`src/rtl/mem_stage_pkg.sv`:
```
// Shared types and widths for the memory pipeline stage.
package mem_stage_pkg;
    localparam int XLEN            = 32;
    localparam int REG_ADDR_W      = 5;
    localparam int DEFAULT_TIMEOUT = 64;

    typedef enum logic [1:0] {
        ST_IDLE,
        ST_WAIT,
        ST_DONE
    } mem_state_t;
endpackage

```
`src/rtl/mem_wb_reg.sv`:
```
// MEM/WB pipeline register; a bubble clears the control bits and holds the data.
module mem_wb_reg
    import mem_stage_pkg::*;
#(
    parameter int W = XLEN
) (
    input  logic                  clk_i,
    input  logic                  rst_i,
    input  logic                  bubble_i,
    input  logic                  reg_write_i,
    input  logic                  mem_to_reg_i,
    input  logic [W-1:0]          read_data_i,
    input  logic [W-1:0]          alu_result_i,
    input  logic [REG_ADDR_W-1:0] rd_addr_i,
    output logic                  reg_write_o,
    output logic                  mem_to_reg_o,
    output logic [W-1:0]          read_data_o,
    output logic [W-1:0]          alu_result_o,
    output logic [REG_ADDR_W-1:0] rd_addr_o
);

    always_ff @(posedge clk_i or negedge rst_i) begin
        if (!rst_i) begin
            reg_write_o  <= 1'b0;
            mem_to_reg_o <= 1'b0;
            read_data_o  <= '0;
            alu_result_o <= '0;
            rd_addr_o    <= '0;
        end else if (bubble_i) begin
            reg_write_o  <= 1'b0;
            mem_to_reg_o <= 1'b0;
        end else begin
            reg_write_o  <= reg_write_i;
            mem_to_reg_o <= mem_to_reg_i;
            read_data_o  <= read_data_i;
            alu_result_o <= alu_result_i;
            rd_addr_o    <= rd_addr_i;
        end
    end

endmodule

```
`src/rtl/mem_access_unit.sv`:
```
// Memory stage: drives a multi-cycle data-memory handshake, stalls the front of
// the pipeline while an access is outstanding, and aborts on a dead memory.
module mem_access_unit
    import mem_stage_pkg::*;
#(
    parameter int ADDR_W  = XLEN,
    parameter int TIMEOUT = DEFAULT_TIMEOUT
) (
    input  logic                  clk_i,
    input  logic                  rst_i,
    input  logic                  RegWrite_i,
    input  logic                  MemtoReg_i,
    input  logic                  Memory_write_i,
    input  logic                  Memory_read_i,
    input  logic [ADDR_W-1:0]     Data1_i,
    input  logic [ADDR_W-1:0]     mux7_output_data_i,
    input  logic [REG_ADDR_W-1:0] RDaddr_i,
    output logic                  stall_o,
    output logic                  mem_req_o,
    output logic                  mem_we_o,
    output logic [ADDR_W-1:0]     mem_addr_o,
    output logic [ADDR_W-1:0]     mem_wdata_o,
    input  logic                  mem_ack_i,
    input  logic [ADDR_W-1:0]     mem_rdata_i,
    output logic                  RegWrite_o,
    output logic                  MemtoReg_o,
    output logic [ADDR_W-1:0]     ReadData_o,
    output logic [ADDR_W-1:0]     ALUResult_o,
    output logic [REG_ADDR_W-1:0] RDaddr_o,
    output logic                  err_o
);

    localparam int CNT_W = (TIMEOUT > 2) ? $clog2(TIMEOUT) : 1;

    mem_state_t        state_q, state_d;
    logic [CNT_W-1:0]  cnt_q;
    logic [ADDR_W-1:0] rbuf_q;
    logic [ADDR_W-1:0] wb_read_data;
    logic              access;
    logic              timeout_hit;

    assign access      = Memory_read_i | Memory_write_i;
    assign timeout_hit = (cnt_q == CNT_W'(TIMEOUT - 1));

    // Gated by reset so an aborted access releases the pipeline immediately.
    assign stall_o = rst_i & (((state_q == ST_IDLE) & access) | (state_q == ST_WAIT));

    // A finished access hands over the buffered load data; otherwise pass through.
    assign wb_read_data = (state_q == ST_DONE) ? rbuf_q : mem_rdata_i;

    always_ff @(posedge clk_i or negedge rst_i) begin
        if (!rst_i) state_q <= ST_IDLE;
        else        state_q <= state_d;
    end

    always_comb begin
        state_d = state_q;
        case (state_q)
            ST_IDLE: if (access) state_d = ST_WAIT;
            ST_WAIT: if (mem_ack_i || timeout_hit) state_d = ST_DONE;
            ST_DONE: state_d = ST_IDLE;
            default: state_d = ST_IDLE;
        endcase
    end

    always_ff @(posedge clk_i or negedge rst_i) begin
        if (!rst_i) begin
            mem_req_o   <= 1'b0;
            mem_we_o    <= 1'b0;
            mem_addr_o  <= '0;
            mem_wdata_o <= '0;
            cnt_q       <= '0;
            rbuf_q      <= '0;
            err_o       <= 1'b0;
        end else begin
            case (state_q)
                ST_IDLE: begin
                    if (access) begin
                        mem_req_o   <= 1'b1;
                        mem_we_o    <= Memory_write_i;
                        mem_addr_o  <= Data1_i;
                        mem_wdata_o <= mux7_output_data_i;
                        cnt_q       <= '0;
                    end
                end
                ST_WAIT: begin
                    if (mem_ack_i) begin
                        mem_req_o <= 1'b0;
                        rbuf_q    <= mem_rdata_i;
                    end else if (timeout_hit) begin
                        mem_req_o <= 1'b0;
                        rbuf_q    <= '0;
                        err_o     <= 1'b1;
                    end else begin
                        cnt_q <= cnt_q + 1'b1;
                    end
                end
                default: ;
            endcase
        end
    end

    mem_wb_reg #(.W(ADDR_W)) u_mem_wb (
        .clk_i        (clk_i),
        .rst_i        (rst_i),
        .bubble_i     (stall_o),
        .reg_write_i  (RegWrite_i),
        .mem_to_reg_i (MemtoReg_i),
        .read_data_i  (wb_read_data),
        .alu_result_i (Data1_i),
        .rd_addr_i    (RDaddr_i),
        .reg_write_o  (RegWrite_o),
        .mem_to_reg_o (MemtoReg_o),
        .read_data_o  (ReadData_o),
        .alu_result_o (ALUResult_o),
        .rd_addr_o    (RDaddr_o)
    );

endmodule

```
`config.mk`:
```
export PLATFORM = ihp-sg13g2
export DESIGN_NAME = mem_access_unit
export DESIGN_NICKNAME = d
export VERILOG_FILES = /design/src/rtl/mem_stage_pkg.sv /design/src/rtl/mem_wb_reg.sv /design/src/rtl/mem_access_unit.sv
export SDC_FILE = /design/constraint.sdc
export NUM_CORES = 1
export LEC_CHECK = 0
export BUFFER_PORTS_ARGS = -buffer_cell sg13g2_buf_2
export CORE_MARGIN = 35
export CORE_UTILIZATION = 45
export CTS_CLUSTER_SIZE = 8
export DETAILED_ROUTE_END_ITERATION = 16
export PLACE_DENSITY = 0.76
export SYNTH_ARGS = -nofsm -noshare
export SYNTH_HDL_FRONTEND = slang
export SYNTH_SLANG_ARGS = --single-unit
```
`constraint.sdc`:
```
create_clock -name clk_i -period 0.9 [get_ports clk_i]
set_input_delay 0 -clock clk_i [delete_from_list [all_inputs] [get_ports clk_i]]
set_output_delay 0 -clock clk_i [all_outputs]
set_load 0.05 [all_outputs]
```
`ihp-sg13g2_excerpts/config.mk`:
```
# Excerpt of ihp-sg13g2/config.mk
# The design's config.mk overrides what is set with ?=.
export DONT_USE_CELLS += \
sg13g2_lgcp_1 \
sg13g2_sighold \
sg13g2_slgcp_1 \
sg13g2_dfrbp_2
export IO_PLACER_V ?= Metal2
export IO_PLACER_H ?= Metal3
export MIN_ROUTING_LAYER    ?= Metal2
export MAX_ROUTING_LAYER    ?= Metal5
```
`ihp-sg13g2_excerpts/tech.lef`:
```
# Excerpt of ihp-sg13g2/lef/sg13g2_tech.lef
LAYER Metal2
  TYPE ROUTING ;
  DIRECTION VERTICAL ;
  PITCH 0.48 ;
  WIDTH 0.20 ;
END Metal2
LAYER Metal3
  TYPE ROUTING ;
  DIRECTION HORIZONTAL ;
  PITCH 0.42 ;
  WIDTH 0.20 ;
END Metal3
LAYER Metal4
  TYPE ROUTING ;
  DIRECTION VERTICAL ;
  PITCH 0.48 ;
  WIDTH 0.20 ;
END Metal4
LAYER Metal5
  TYPE ROUTING ;
  DIRECTION HORIZONTAL ;
  PITCH 0.42 ;
  WIDTH 0.20 ;
END Metal5
# Excerpt of ihp-sg13g2/lef/sg13g2_stdcell.lef
SITE CoreSite
  CLASS CORE ;
  SIZE 0.48 BY 3.78 ;
END CoreSite
```
`ihp-sg13g2_excerpts/setRC.tcl`:
```
# Excerpt of ihp-sg13g2/setRC.tcl
# Resistance in kohm and capacitance in pF, per um of wire. Final timing uses extracted values instead.
set_layer_rc -layer Metal2 -resistance 2.53519E-03 -capacitance 1.69121E-04
set_layer_rc -layer Metal3 -resistance 1.54329E-03 -capacitance 1.82832E-04
set_layer_rc -layer Metal4 -resistance 6.31424E-04 -capacitance 1.66454E-04
set_layer_rc -layer Metal5 -resistance 6.84051E-04 -capacitance 8.57431E-05
set_wire_rc -signal -resistance 2.07259E-03 -capacitance 1.73072E-04
set_wire_rc -clock -resistance 2.48603E-03 -capacitance 1.44812E-04
```
`ihp-sg13g2_excerpts/cells.lib`:
```
/* Parts of the Liberty data used for synthesis and timing (excerpt, values as in the source).
   Cells: for some kinds of gate, the type with the most total area after synthesis of the first
   run. It also covers part of the worst setup path after layout of the first run. Delay tables are
   given for some arcs of that path, cut to the rows and columns near its slews and loads. Where
   several tables fit an arc's edges, the slowest sets its delay; tables that set no delay on this
   path are left out. Everything else is left out. */
/* ihp-sg13g2/lib/sg13g2_stdcell_typ_1p20V_25C.lib */
library (sg13g2_stdcell_typ_1p20V_25C) {
  delay_model : table_lookup;
  capacitive_load_unit (1,pf);
  leakage_power_unit : "1pW";
  time_unit : "1ns";
  voltage_unit : "1V";
  nom_temperature : 25;
  nom_voltage : 1.2;
  operating_conditions (sg13g2_stdcell_typ_1p20V_25C) {
    process : 1;
    temperature : 25;
    voltage : 1.2;
  }
  lu_table_template (TIMING_DELAY_7x7ds1) {
    variable_1 : input_net_transition;
    variable_2 : total_output_net_capacitance;
  }
  cell (sg13g2_buf_8) {
    area : 23.5872;
    pin (X) {
      direction : "output";
      function : "A";
      timing () {
        related_pin : "A";
        timing_sense : positive_unate;
        timing_type : combinational;
        cell_rise (TIMING_DELAY_7x7ds1) {
          index_1 ("0.0966, 0.174");
          index_2 ("0.001, 0.1872, 0.312");
          values ( \
            "0.0936785, 0.167695, 0.211413", \
            "0.118276, 0.194256, 0.23788" \
          );
        }
      }
    }
    pin (A) {
      direction : "input";
      capacitance : 0.00856578;
    }
  }
  cell (sg13g2_dfrbpq_1) {
    area : 48.9888;
    cell_leakage_power : 510.516;
    pin (Q) {
      direction : "output";
      function : "IQ";
    }
    pin (CLK) {
      direction : "input";
      capacitance : 0.00276968;
    }
    pin (D) {
      direction : "input";
      capacitance : 0.00141962;
    }
    pin (RESET_B) {
      direction : "input";
      capacitance : 0.00508666;
    }
    ff (IQ,IQN) {
      clear : "RESET_B'";
      clocked_on : "CLK";
      next_state : "D";
    }
  }
  cell (sg13g2_dfrbpq_2) {
    area : 50.8032;
    pin (Q) {
      direction : "output";
      function : "IQ";
      timing () {
        related_pin : "CLK";
        timing_sense : non_unate;
        timing_type : rising_edge;
        cell_fall (TIMING_DELAY_7x7ds1) {
          index_1 ("0.0186, 0.0966, 0.174");
          index_2 ("0.001, 0.0468, 0.078");
          values ( \
            "0.166796, 0.229169, 0.264228", \
            "0.204373, 0.266674, 0.301771", \
            "0.229688, 0.291984, 0.327085" \
          );
        }
      }
    }
    pin (CLK) {
      direction : "input";
      capacitance : 0.00277906;
    }
    pin (D) {
      direction : "input";
      capacitance : 0.00142328;
    }
    pin (RESET_B) {
      direction : "input";
      capacitance : 0.00513072;
    }
    ff (IQ,IQN) {
      clear : "RESET_B'";
      clocked_on : "CLK";
      next_state : "D";
    }
  }
  cell (sg13g2_mux2_1) {
    area : 18.144;
    cell_leakage_power : 246.339;
    pin (X) {
      direction : "output";
      function : "(!S*A0)+(S*A1)";
      timing () {
        related_pin : "S";
        timing_sense : negative_unate;
        timing_type : combinational;
        when : "(A0 * !A1)";
        cell_fall (TIMING_DELAY_7x7ds1) {
          index_1 ("0.0186, 0.0966");
          index_2 ("0.001, 0.0234");
          values ( \
            "0.138607, 0.204684", \
            "0.171992, 0.237997" \
          );
        }
      }
    }
    pin (A0) {
      direction : "input";
      capacitance : 0.00278055;
    }
    pin (A1) {
      direction : "input";
      capacitance : 0.00288461;
    }
    pin (S) {
      direction : "input";
      capacitance : 0.00505031;
    }
  }
  cell (sg13g2_nor2b_2) {
    area : 12.7008;
    pin (Y) {
      direction : "output";
      function : "!(A+!B_N)";
      timing () {
        related_pin : "B_N";
        timing_sense : positive_unate;
        timing_type : combinational;
        cell_rise (TIMING_DELAY_7x7ds1) {
          index_1 ("0.0186, 0.0966, 0.174");
          index_2 ("0.001, 0.0468");
          values ( \
            "0.0785573, 0.213982", \
            "0.116584, 0.252127", \
            "0.14183, 0.278166" \
          );
        }
      }
    }
    pin (A) {
      direction : "input";
      capacitance : 0.00567165;
    }
    pin (B_N) {
      direction : "input";
      capacitance : 0.00268047;
    }
  }
  cell (sg13g2_o21ai_1) {
    area : 9.072;
    cell_leakage_power : 126.64;
    pin (Y) {
      direction : "output";
      function : "!((A1+A2)*B1)";
    }
    pin (A1) {
      direction : "input";
      capacitance : 0.00337155;
    }
    pin (A2) {
      direction : "input";
      capacitance : 0.0033406;
    }
    pin (B1) {
      direction : "input";
      capacitance : 0.00320963;
    }
  }
}
```
# Use of the excerpt's cells after synthesis of the first run
# synth_cells_by_type
cell	count	total_area_um2
dfrbpq_1	178	8720.0
mux2_1	102	1850.7
o21ai_1	66	598.8
buf_8	5	117.9
types not in the excerpt (19)	234	1952.3
total	585	13239.6

# Cell delays on the worst setup path of the routed design of the first run
# With extracted wires. A load is pins plus wire; the timer also models wire resistance, so a delay can differ from the table's value at that load.
# layout_launch
path_type	register -> register
launch_clock_arrival_ns	0.3642
# layout_arcs
cell	pins	edges	wire_delay_in_ns	in_slew_ns	fanout	load_pF	arc_delay_ns	out_arrival_ns
dfrbpq_2	CLK->Q	rise->fall	0.0000	0.0266	3	0.0148	0.1894	0.5537
buf_1	A->X	fall->fall	0.0001	0.0357	1	0.0071	0.0750	0.6288
nor2_2	A->Y	fall->rise	0.0000	0.0316	2	0.0073	0.0625	0.6914
nor2b_2	B_N->Y	rise->rise	0.0001	0.0474	3	0.0294	0.1763	0.8677
buf_8	A->X	rise->rise	0.0002	0.1354	8	0.1266	0.1551	1.0231
buf_16	A->X	rise->rise	0.0026	0.0770	8	0.0640	0.0966	1.1223
mux2_1	S->X	rise->fall	0.0004	0.0313	1	0.0122	0.1769	1.2996
# layout_capture
t_arrival_ns	1.2998
required_time_ns	1.1449
path_slack_ns	-0.1549

==> results of run 1 <==
==> area by class of cell <==
type	count	area, sq um
inverter	37	201.4
clock inverter	14	76.20
timing repair buffer	505	6909
clock buffer	49	1504
multi-input combinational	336	4039
sequential	178	8724
fill	1014	7047
==> synthesized netlist by cell type (2+ instances only) <==
master,number
o21ai_1,66
a21o_1,3
nand2_1,68
dfrbpq_1,178
mux2_1,102
buf_8,5
nor2_1,5
and2_1,2
buf_4,7
nand2b_1,2
nor2b_1,38
inv_1,37
nand3_1,3
mux2_2,2
nor3_1,3
a21oi_1,34
buf_2,22
nor2_2,3
==> power groups by stage <==
| stage | logic (W) | clock network, W | registers (W) |
|---|---|---|---|
| after floorplan | 0.00335 | 0 | 0.0197 |
| after global placement | 0.0112 | 0 | 0.0159 |
| after detailed placement | 0.0113 | 0 | 0.0160 |
| after CTS | 0.0129 | 0.00794 | 0.0160 |
| after global routing | 0.0144 | 0.00834 | 0.0164 |
| final | 0.0138 | 0.00796 | 0.0161 |
==> repair_timing <==
item / CTS / global route
cloned: 0 / 0
setup buffers: 16 / 12
pin swaps: 7 / 11
gates resized for setup: 89 / 62
endpoints found under the hold margin: 179 / 0
hold buffers: 107 / 0
endpoints found under the setup margin: 169 / 177
==> critical path, delay by kind of cell (launching register included) <==
kind                   cells  cell delay, ns
buffers and inverters      3            0.34
AND/OR/NAND/NOR            2            0.24
flip-flops                 1            0.19
multiplexers               1            0.18
==> routing by layer <==
layer | vias up | GRT usage
Metal5 | - | 0
Metal4 | 0 | 0.001105
Metal3 | 116 | 0.1334
Metal2 | 3007 | 0.2168
Metal1 | 3176 | -
==> through the flow <==
step / setup WS [ns] / utilization / total power (W) / area, sq um / cells
after floorplan: -0.001345 / - / 0.02305 / 13250 / 585
after global placement: -0.1015 / 0.5797 / 0.02715 / 16520 / 921
after detailed placement: -0.3463 / 0.5805 / 0.02735 / 16540 / 924
after CTS: -0.1414 / 0.7310 / 0.03686 / 20830 / 1109
after global routing: -0.2132 / 0.7527 / 0.03915 / 21450 / 1119
final: -0.1549 / 0.7527 / 0.03790 / 21450 / 1119
==> logic make-up after synthesis <==
kind of cell    count (synthesis)  synth area share
buf+inv                        71           0.04687
mux                           104            0.1428
flops                         178            0.6586
simple gates                  126           0.07729
compound gates                105           0.07332
xor+xnor                        1          0.001096
==> how the worst max path moves through the flow <==
stage / end / slack [ns] / cells past startpoint
CTS: stall_o / -0.14 / 6
finish: mem_addr_o[16] / -0.15 / 6
global placement: u_mem_wb.read_data_o[22] / -0.10 / 7
floorplan: cnt_q[3] / -0.001 / 6
detailed placement: u_mem_wb.read_data_o[31] / -0.35 / 9
global route: u_mem_wb.read_data_o[2] / -0.21 / 8
==> sequential cells by signal (all words and copies together) (netlist names) <==
name	cells
u_mem_wb.rd_addr_o	5
err_o	1
state_q	2
u_mem_wb.mem_to_reg_o	1
mem_addr_o	32
mem_we_o	1
u_mem_wb.reg_write_o	1
u_mem_wb.alu_result_o	32
u_mem_wb.read_data_o	32
rbuf_q	32
cnt_q	6
mem_wdata_o	32
mem_req_o	1
==> reports/results.ini, run 1 <==
[place]
portBuffers = 246
dpl.hpwl_microns = 26830
place.gp.congestion = 0.5955

[logic_synthesis]
synth_area_sq_mm = 0.01324
synth_ff_type = dfrbpq_1
syn_inst = 585
syn_avg_cell_area_sq_um = 22.63
synth-seq-cells = 178
synth_cell_types = 23
synth_warnings = 1
netlist.top_cell.by_area = dfrbpq_1
synthTopCellsByArea = dfrbpq_1, mux2_1, o21ai_1, nand2_1, nor2b_1
synth.net_count = 693
ys_seq_area_frac = 0.6586
yosysTopAreaCellShare = 0.6586

[floorplan]
rows = 44
dieArea_sq_mm = 0.05833
fp.coreArea_sq_mm = 0.02850
floorplan.initialDensity = 0.4645
tapCellCount = 0
fp.dieW_microns = 241.5
die_h_microns = 241.5
io_pins = 247

[drt]
via_count = 6299
routed_wl_microns = 40210
topRoutingLayerUsed = Metal4
wl_metal2_microns = 22210
final_antenna_net_count = 0
drc = 0
post_drt_via_cell_ratio = 5.629
first_pass_iters = 4
wl_per_cell_microns = 35.94
wl_metal4_microns = 684
wl_metal3_microns = 17320
drtIter0Drc = 285

[clock_network]
htreeDepth = 5
cts_made_buffers = 49
cts_tree = done
cts.sinks = 178
clkLatencyLatePin_ns = 0.37
clock_path_buffers = 3
clkTransAtPathRegs_ns = 0.03
root_buffer = buf_8

[layout]
final_cell_mix = buf_2, dfrbpq_1, dlygate4sd3_1, mux2_1, buf_8
antennaDiodeCount = 0
layout_commonest_cell = buf_2
num-nets-final = 1215
drive_gt1_frac = 0.3852
area_growth_pct = 62.04

[sta]
finalHoldViolCount = 0
worst-slew-pin-transition_ns = 0.2302
fin_crit_sh = 1.172
setup_viol = 174
setup_ws_ns = -0.1549
drv_slew = 0
fanout_violations = 1
skew_ns = 0.007524
post-route-min-period_ns = 1.055
fin_setup_tns_ns = -14.83
rsz0062_at_grt = yes
timing.fmax_mhz = 948.0
whs_ns = 0.03133
maxSlewHeadroom = 0.9082

[power_and_ir_drop]
pwr-share-clk = 0.210
power_density_mw_per_mm2 = 1767
p_int_w = 0.02637
combPwrFrac = 0.364
worst_ir_drop_vdd_v = 0.01442
p_leak_nw = 711.5
p_switching_w = 0.01153
seqPwrFrac = 0.425
swShare = 0.3042

[setup_path]
crit_path_start_kind = flop
slowest_stage = dfrbpq_2
critPathMaxFanout = 8
rr_worst_depth = 6
cp.required_ns = 1.14
endpoint_kind = flop
path_cells = buf_1 > nor2_2 > nor2b_2 > buf_8 > buf_16 > mux2_1
worstSetupPathType = flop to flop
r2r-end = mem_addr_o[16]
rr_startpoint = state_q[0]
r2r_slack_ns = -0.15
worst_ep_arrival_time_ns = 1.30
crit_start = state_q[0]
crit_path_max_incr_delay_ns = 0.19

[global_route]
antenna_found_initial = 0
grt_pass1_wl_microns = 55320
grt_max_degree = 17
grt_usage = 0.08571
grt_pass1_vias = 6615
grt-ovfl-total = 0

[run]
cap_viol_max_count = 0

[worst_hold_path]
hold_path.class = input pin to asynchronous set/reset pin

[run_status]
violations = max-fanout violations, negative setup slack
status = finished, violations left

Power figures use the tool's default switching activity.
==> run 2, diff against run 1 <==
--- a/config.mk
+++ b/config.mk
@@ -5,7 +5,9 @@
 export SDC_FILE = /design/constraint.sdc
 export NUM_CORES = 1
 export LEC_CHECK = 0
+export ABC_CLOCK_PERIOD_IN_PS = 900
 export BUFFER_PORTS_ARGS = -buffer_cell sg13g2_buf_2
+export CORE_ASPECT_RATIO = 1.75
 export CORE_MARGIN = 35
 export CORE_UTILIZATION = 45
 export CTS_CLUSTER_SIZE = 8
==> reports/results.ini, run 2 (synthesis results as in run 1) <==
[setup_path]
cp.required_ns = 1.11
crit_path_max_incr_delay_ns = 0.19
critPathMaxFanout = 8
r2r_slack_ns = -0.20
slowest_stage = dfrbpq_2
crit_path_start_kind = flop
crit_family = buffers and inverters
path_cells = buf_1 > buf_2 > nor2b_2 > buf_8 > buf_16 > a21oi_2 > o21ai_1
worstSetupPathType = flop to flop
path_buf_inv = 4
worst_ep_arrival_time_ns = 1.30
endpoint_kind = flop

[layout]
fillCellCount = 973
layout_commonest_cell = buf_2
final_cells = 1111
drive_gt1_frac = 0.4212
final_cell_mix = buf_2, dfrbpq_1, dlygate4sd3_1, mux2_1, buf_8
area_growth_pct = 62.42
antennaDiodeCount = 0
num-nets-final = 1207

[drt]
wl_metal3_microns = 17420
post_drt_via_cell_ratio = 6.127
drc = 0
via_count = 6807
wl_metal2_microns = 23430
routed_wl_microns = 43170
wl_per_cell_microns = 38.86
first_pass_iters = 4
wl_metal4_microns = 2274
final_antenna_net_count = 0
drtIter0Drc = 458

[worst_hold_path]
hold_path.class = input pin to asynchronous set/reset pin

[floorplan]
fp.coreArea_sq_mm = 0.02890
die_h_microns = 296.9
rows = 59
dieArea_sq_mm = 0.05928
fp.dieW_microns = 199.7
tapCellCount = 0
io_pins = 247
floorplan.initialDensity = 0.4581

[place]
dpl.hpwl_microns = 27070
dpl_worst_slack_ns = -0.2981
place.gp.congestion = 0.5723
portBuffers = 246
dp_cells = 915

[clock_network]
htreeDepth = 5
cts_made_buffers = 49
clock_path_buffers = 3
clkLatencyLatePin_ns = 0.37
cts_tree = done
clkTransAtPathRegs_ns = 0.03
root_buffer = buf_8
cts.sinks = 178

[run_status]
status = finished, violations left
violations = max-fanout violations, negative setup slack

[power_and_ir_drop]
p_switching_w = 0.01191
swShare = 0.3116
power_density_mw_per_mm2 = 1777
p_leak_nw = 747.4
p_int_w = 0.02631
seqPwrFrac = 0.424
finalPower_w = 0.03821
worst_ir_drop_vdd_v = 0.01562
pwr-share-clk = 0.212
combPwrFrac = 0.364

[sta]
skew_ns = 0.006277
timing.fmax_mhz = 911.2
maxSlewHeadroom = 0.8993
fin_setup_tns_ns = -14.22
fanout_violations = 1
whs_ns = 0.06087
post-route-min-period_ns = 1.097
fin_crit_sh = 1.219
drv_slew = 0
setup_viol = 147
finalHoldViolCount = 0
rsz0062_at_grt = yes
worst-slew-pin-transition_ns = 0.2526
setup_ws_ns = -0.1974

[global_route]
grt_usage = 0.08671
grt_max_degree = 17
grt-ovfl-total = 0
grt_pass1_vias = 6729
antenna_found_initial = 0
grt_pass1_wl_microns = 55940

[run]
cap_viol_max_count = 0

## run 2: cell types whose count changed in the layout (fill, tap and decap cells not counted), sizes merged
cell / change
buf: -8
## run 2: layout make-up
class | instances | area (sq um) | area share
Sequential cell | 178 | 8724 | 0.4057
Timing Repair Buffer | 497 | 6786 | 0.3156
Multi-Input combinational cell | 336 | 4213 | 0.1959
Clock buffer | 49 | 1504 | 0.06995
Inverter | 37 | 201.4 | 0.009365
Clock inverter | 14 | 76.20 | 0.003544
## run 2: power by group through the flow
stage | registers, W | logic [W] | clock network, W
6_report | 0.0162 | 0.0139 | 0.00811
5_1_grt | 0.0164 | 0.0145 | 0.00849
4_1_cts | 0.0160 | 0.0131 | 0.00802
3_5_place_dp | 0.0160 | 0.0116 | 0
3_3_place_gp | 0.0160 | 0.0114 | 0
2_1_floorplan | 0.0197 | 0.00335 | 0
## run 2: worst min-delay path: cells and delay by family
kind | cells | cell delay (ns)
buffers and inverters | 3 | 0.32
## run 2: worst paths after layout
check	start	to	cells past startpoint
worst max-delay path	state_q[0]	u_mem_wb.read_data_o[23]	7
worst min-delay path	rst_i	mem_wdata_o[9]	3
worst max register to register	state_q[0]	u_mem_wb.read_data_o[23]	7
worst min register to register	u_mem_wb.read_data_o[8]	u_mem_wb.read_data_o[8]	2
max in group asynchronous	rst_i	rbuf_q[10]	4
min in group clk_i	rst_i	u_mem_wb.alu_result_o[23]	6
## run 2: metrics by stage
step           utilization  area [sq um]
2_1_floorplan            -         13250
3_3_place_gp        0.5755         16630
3_5_place_dp        0.5758         16640
4_1_cts             0.7251         20960
5_1_grt             0.7440         21500
6_report            0.7440         21500
## run 2: metal layers
metal | part of all wire | GRT usage | vias up
Metal5 | 0.00093 | 0 | -
Metal4 | 0.053 | 0.004898 | 4
Metal3 | 0.40 | 0.1246 | 291
Metal2 | 0.54 | 0.2278 | 3354
Metal1 | - | - | 3158
## run 2: timing repair
action,CTS,global route
gates resized for setup,88,84
hold buffers,107,0
setup buffers,17,14
endpoints found under the setup margin,171,178
pin swaps,12,49
hold endpoints to repair,175,0
==> run 3, diff against run 2 <==
--- a/config.mk
+++ b/config.mk
@@ -5,6 +5,7 @@
 export SDC_FILE = /design/constraint.sdc
 export NUM_CORES = 1
 export LEC_CHECK = 0
+export ABC_AREA = 1
 export ABC_CLOCK_PERIOD_IN_PS = 900
 export BUFFER_PORTS_ARGS = -buffer_cell sg13g2_buf_2
 export CORE_ASPECT_RATIO = 1.75
@@ -12,7 +13,7 @@
 export CORE_UTILIZATION = 45
 export CTS_CLUSTER_SIZE = 8
 export DETAILED_ROUTE_END_ITERATION = 16
-export PLACE_DENSITY = 0.76
+export PLACE_DENSITY = 0.75
 export SYNTH_ARGS = -nofsm -noshare
 export SYNTH_HDL_FRONTEND = slang
 export SYNTH_SLANG_ARGS = --single-unit
==> reports/results.ini, run 3 <==
[logic_synthesis]
syn_avg_cell_area_sq_um = 21.16
yosysTopAreaCellShare = 0.6439
synth_warnings = 1
synth_cell_types = 22
synthTopCellsByArea = dfrbpq_1, mux2_1, nand2_2, o21ai_1, a21oi_1
synth.net_count = 748
yosysMostFrequentCell = dfrbpq_1
synth-seq-cells = 178
ys_top_cells_by_count = dfrbpq_1, mux2_1, nand2_2, nor2_1, o21ai_1
ys_seq_area_frac = 0.6439
synth_area_sq_mm = 0.01354
synth_ff_type = dfrbpq_1
netlist.top_cell.by_area = dfrbpq_1
syn_inst = 640

[floorplan]
rows = 59
fp.dieW_microns = 201.1
floorplan.initialDensity = 0.4634
die_h_microns = 299.5
dieArea_sq_mm = 0.06024
io_pins = 247
tapCellCount = 0
fp.coreArea_sq_mm = 0.02922

[setup_path]
critPathMaxFanout = 8
worstSetupPathType = flop to flop
endpoint_kind = flop
cp.required_ns = 1.14
worst_ep_arrival_time_ns = 1.33
crit_path_start_kind = flop
r2r_slack_ns = -0.18

[sta]
whs_ns = 0.02766
maxSlewHeadroom = 0.9029
skew_ns = 0.007613
fanout_violations = 1
finalHoldViolCount = 0
rsz0062_at_grt = yes
setup_viol = 174
setup_ws_ns = -0.1839
drv_slew = 0
post-route-min-period_ns = 1.084
worst-slew-pin-transition_ns = 0.2435
timing.fmax_mhz = 922.6
fin_crit_sh = 1.204

[drt]
drtIter0Drc = 337
topRoutingLayerUsed = Metal4
final_antenna_net_count = 0
wl_metal2_microns = 21960
wl_metal4_microns = 779
first_pass_iters = 4
drc = 0
routed_wl_microns = 41180
wl_metal3_microns = 18440
wl_per_cell_microns = 35.22
via_count = 6781
post_drt_via_cell_ratio = 5.801

[layout]
area_growth_pct = 63.84
final_cell_mix = buf_2, dfrbpq_1, dlygate4sd3_1, mux2_1, buf_8
final_cells = 1169
num-nets-final = 1265
antennaDiodeCount = 0
layout_commonest_cell = buf_2
drive_gt1_frac = 0.4611

[clock_network]
clkTransAtPathRegs_ns = 0.03
htreeDepth = 5
cts.sinks = 178
root_buffer = buf_8
cts_made_buffers = 49
cts_tree = done
clock_path_buffers = 3
clkLatencyLatePin_ns = 0.37

[place]
place.gp.congestion = 0.5970
portBuffers = 246
dpl.hpwl_microns = 27830
dp_cells = 977

[global_route]
grt_pass1_wl_microns = 55780
grt_max_degree = 17
antenna_found_initial = 0
grt-ovfl-total = 0
grt_usage = 0.08482
grt_pass1_vias = 6936

[power_and_ir_drop]
p_leak_nw = 724.7
worst_ir_drop_vdd_v = 0.01747
power_density_mw_per_mm2 = 1759

[run_status]
violations = max-fanout violations, negative setup slack
status = finished, violations left

[worst_hold_path]
hold_path.class = input pin to asynchronous set/reset pin

[run]
cap_viol_max_count = 0

[run 3: cell count changes after synthesis, moves of 12 or more]
cell,change
inv_1,-16
a21oi_1,+12
nor2_1,+44
nand2b_1,+33
nor2b_1,-35
nand3_1,+37
o21ai_1,-19
nand2_1,-40
mux2_1,-25
nand2_2,+63
buf_1,+25
[run 3: metrics by stage]
stage	power (W)	setup TNS, ns	utilization	setup WS [ns]	instance area, sq um
floorplan	0.02348	-3.791	-	-0.1069	13630
global placement	0.02782	-7.684	0.5820	-0.09877	17010
detailed placement	0.02804	-11.67	0.5823	-0.1270	17020
CTS	0.03723	-14.53	0.7168	-0.1866	20950
global route	0.04033	-22.90	0.7592	-0.2317	22190
finish	0.03904	-14.28	0.7592	-0.1839	22190
[run 3: what timing repair did]
action	4_1_cts	5_1_grt
setup buffers	11	17
resized for setup	63	145
hold buffers	106	0
hold endpoints to repair	179	0
setup endpoints to repair	170	176
pin swaps	8	30
[run 3: worst paths after layout]
kind                            cells past startpoint  startpoint                        end
worst max-delay path                                7  state_q[1]    u_mem_wb.read_data_o[5]
worst min-delay path                                3       rst_i                  rbuf_q[1]
worst max register to register                      7  state_q[1]    u_mem_wb.read_data_o[5]
worst min register to register                      1       err_o                      err_o
max in group asynchronous                           5       rst_i   u_mem_wb.read_data_o[31]
min in group clk_i                                  6       rst_i  u_mem_wb.alu_result_o[20]
[run 3: cells by family after synthesis]
family                    count (synthesis)  synth area share
buffers and inverters                    64           0.03738
and+or+nand+nor                         226            0.1511
muxes                                    77            0.1032
AOI/OAI and AO/OA                        93           0.06230
xor gates and xnor gates                  2          0.002144
DFF                                     178            0.6439
[run 3: where the power goes]
group	switching, W	internal [W]
registers	0.00132	0.0150
logic	0.00828	0.00645
clock network	0.00269	0.00532
[run 3: cell type report]
type | count | area, sq um
inverter | 22 | 141.5
clock inverter | 14 | 76.20
clock buffer | 49 | 1504
fill | 1011 | 7036
multi-input combinational | 398 | 4587
timing repair buffer | 508 | 7151
sequential | 178 | 8729
[run 3: routing by layer]
layer,vias to the layer above,GRT usage
Metal1,3349,-
Metal2,3298,0.2101
Metal3,134,0.1352
Metal4,0,0.0007971
Metal5,-,0
[run 3: critical path: stages, from the launching register on]
cell,delay (ns)
dfrbpq_2,0.19
buf_2,0.08
buf_2,0.08
nand2_2,0.13
buf_8,0.14
buf_8,0.09
o21ai_1,0.15
a21oi_2,0.09
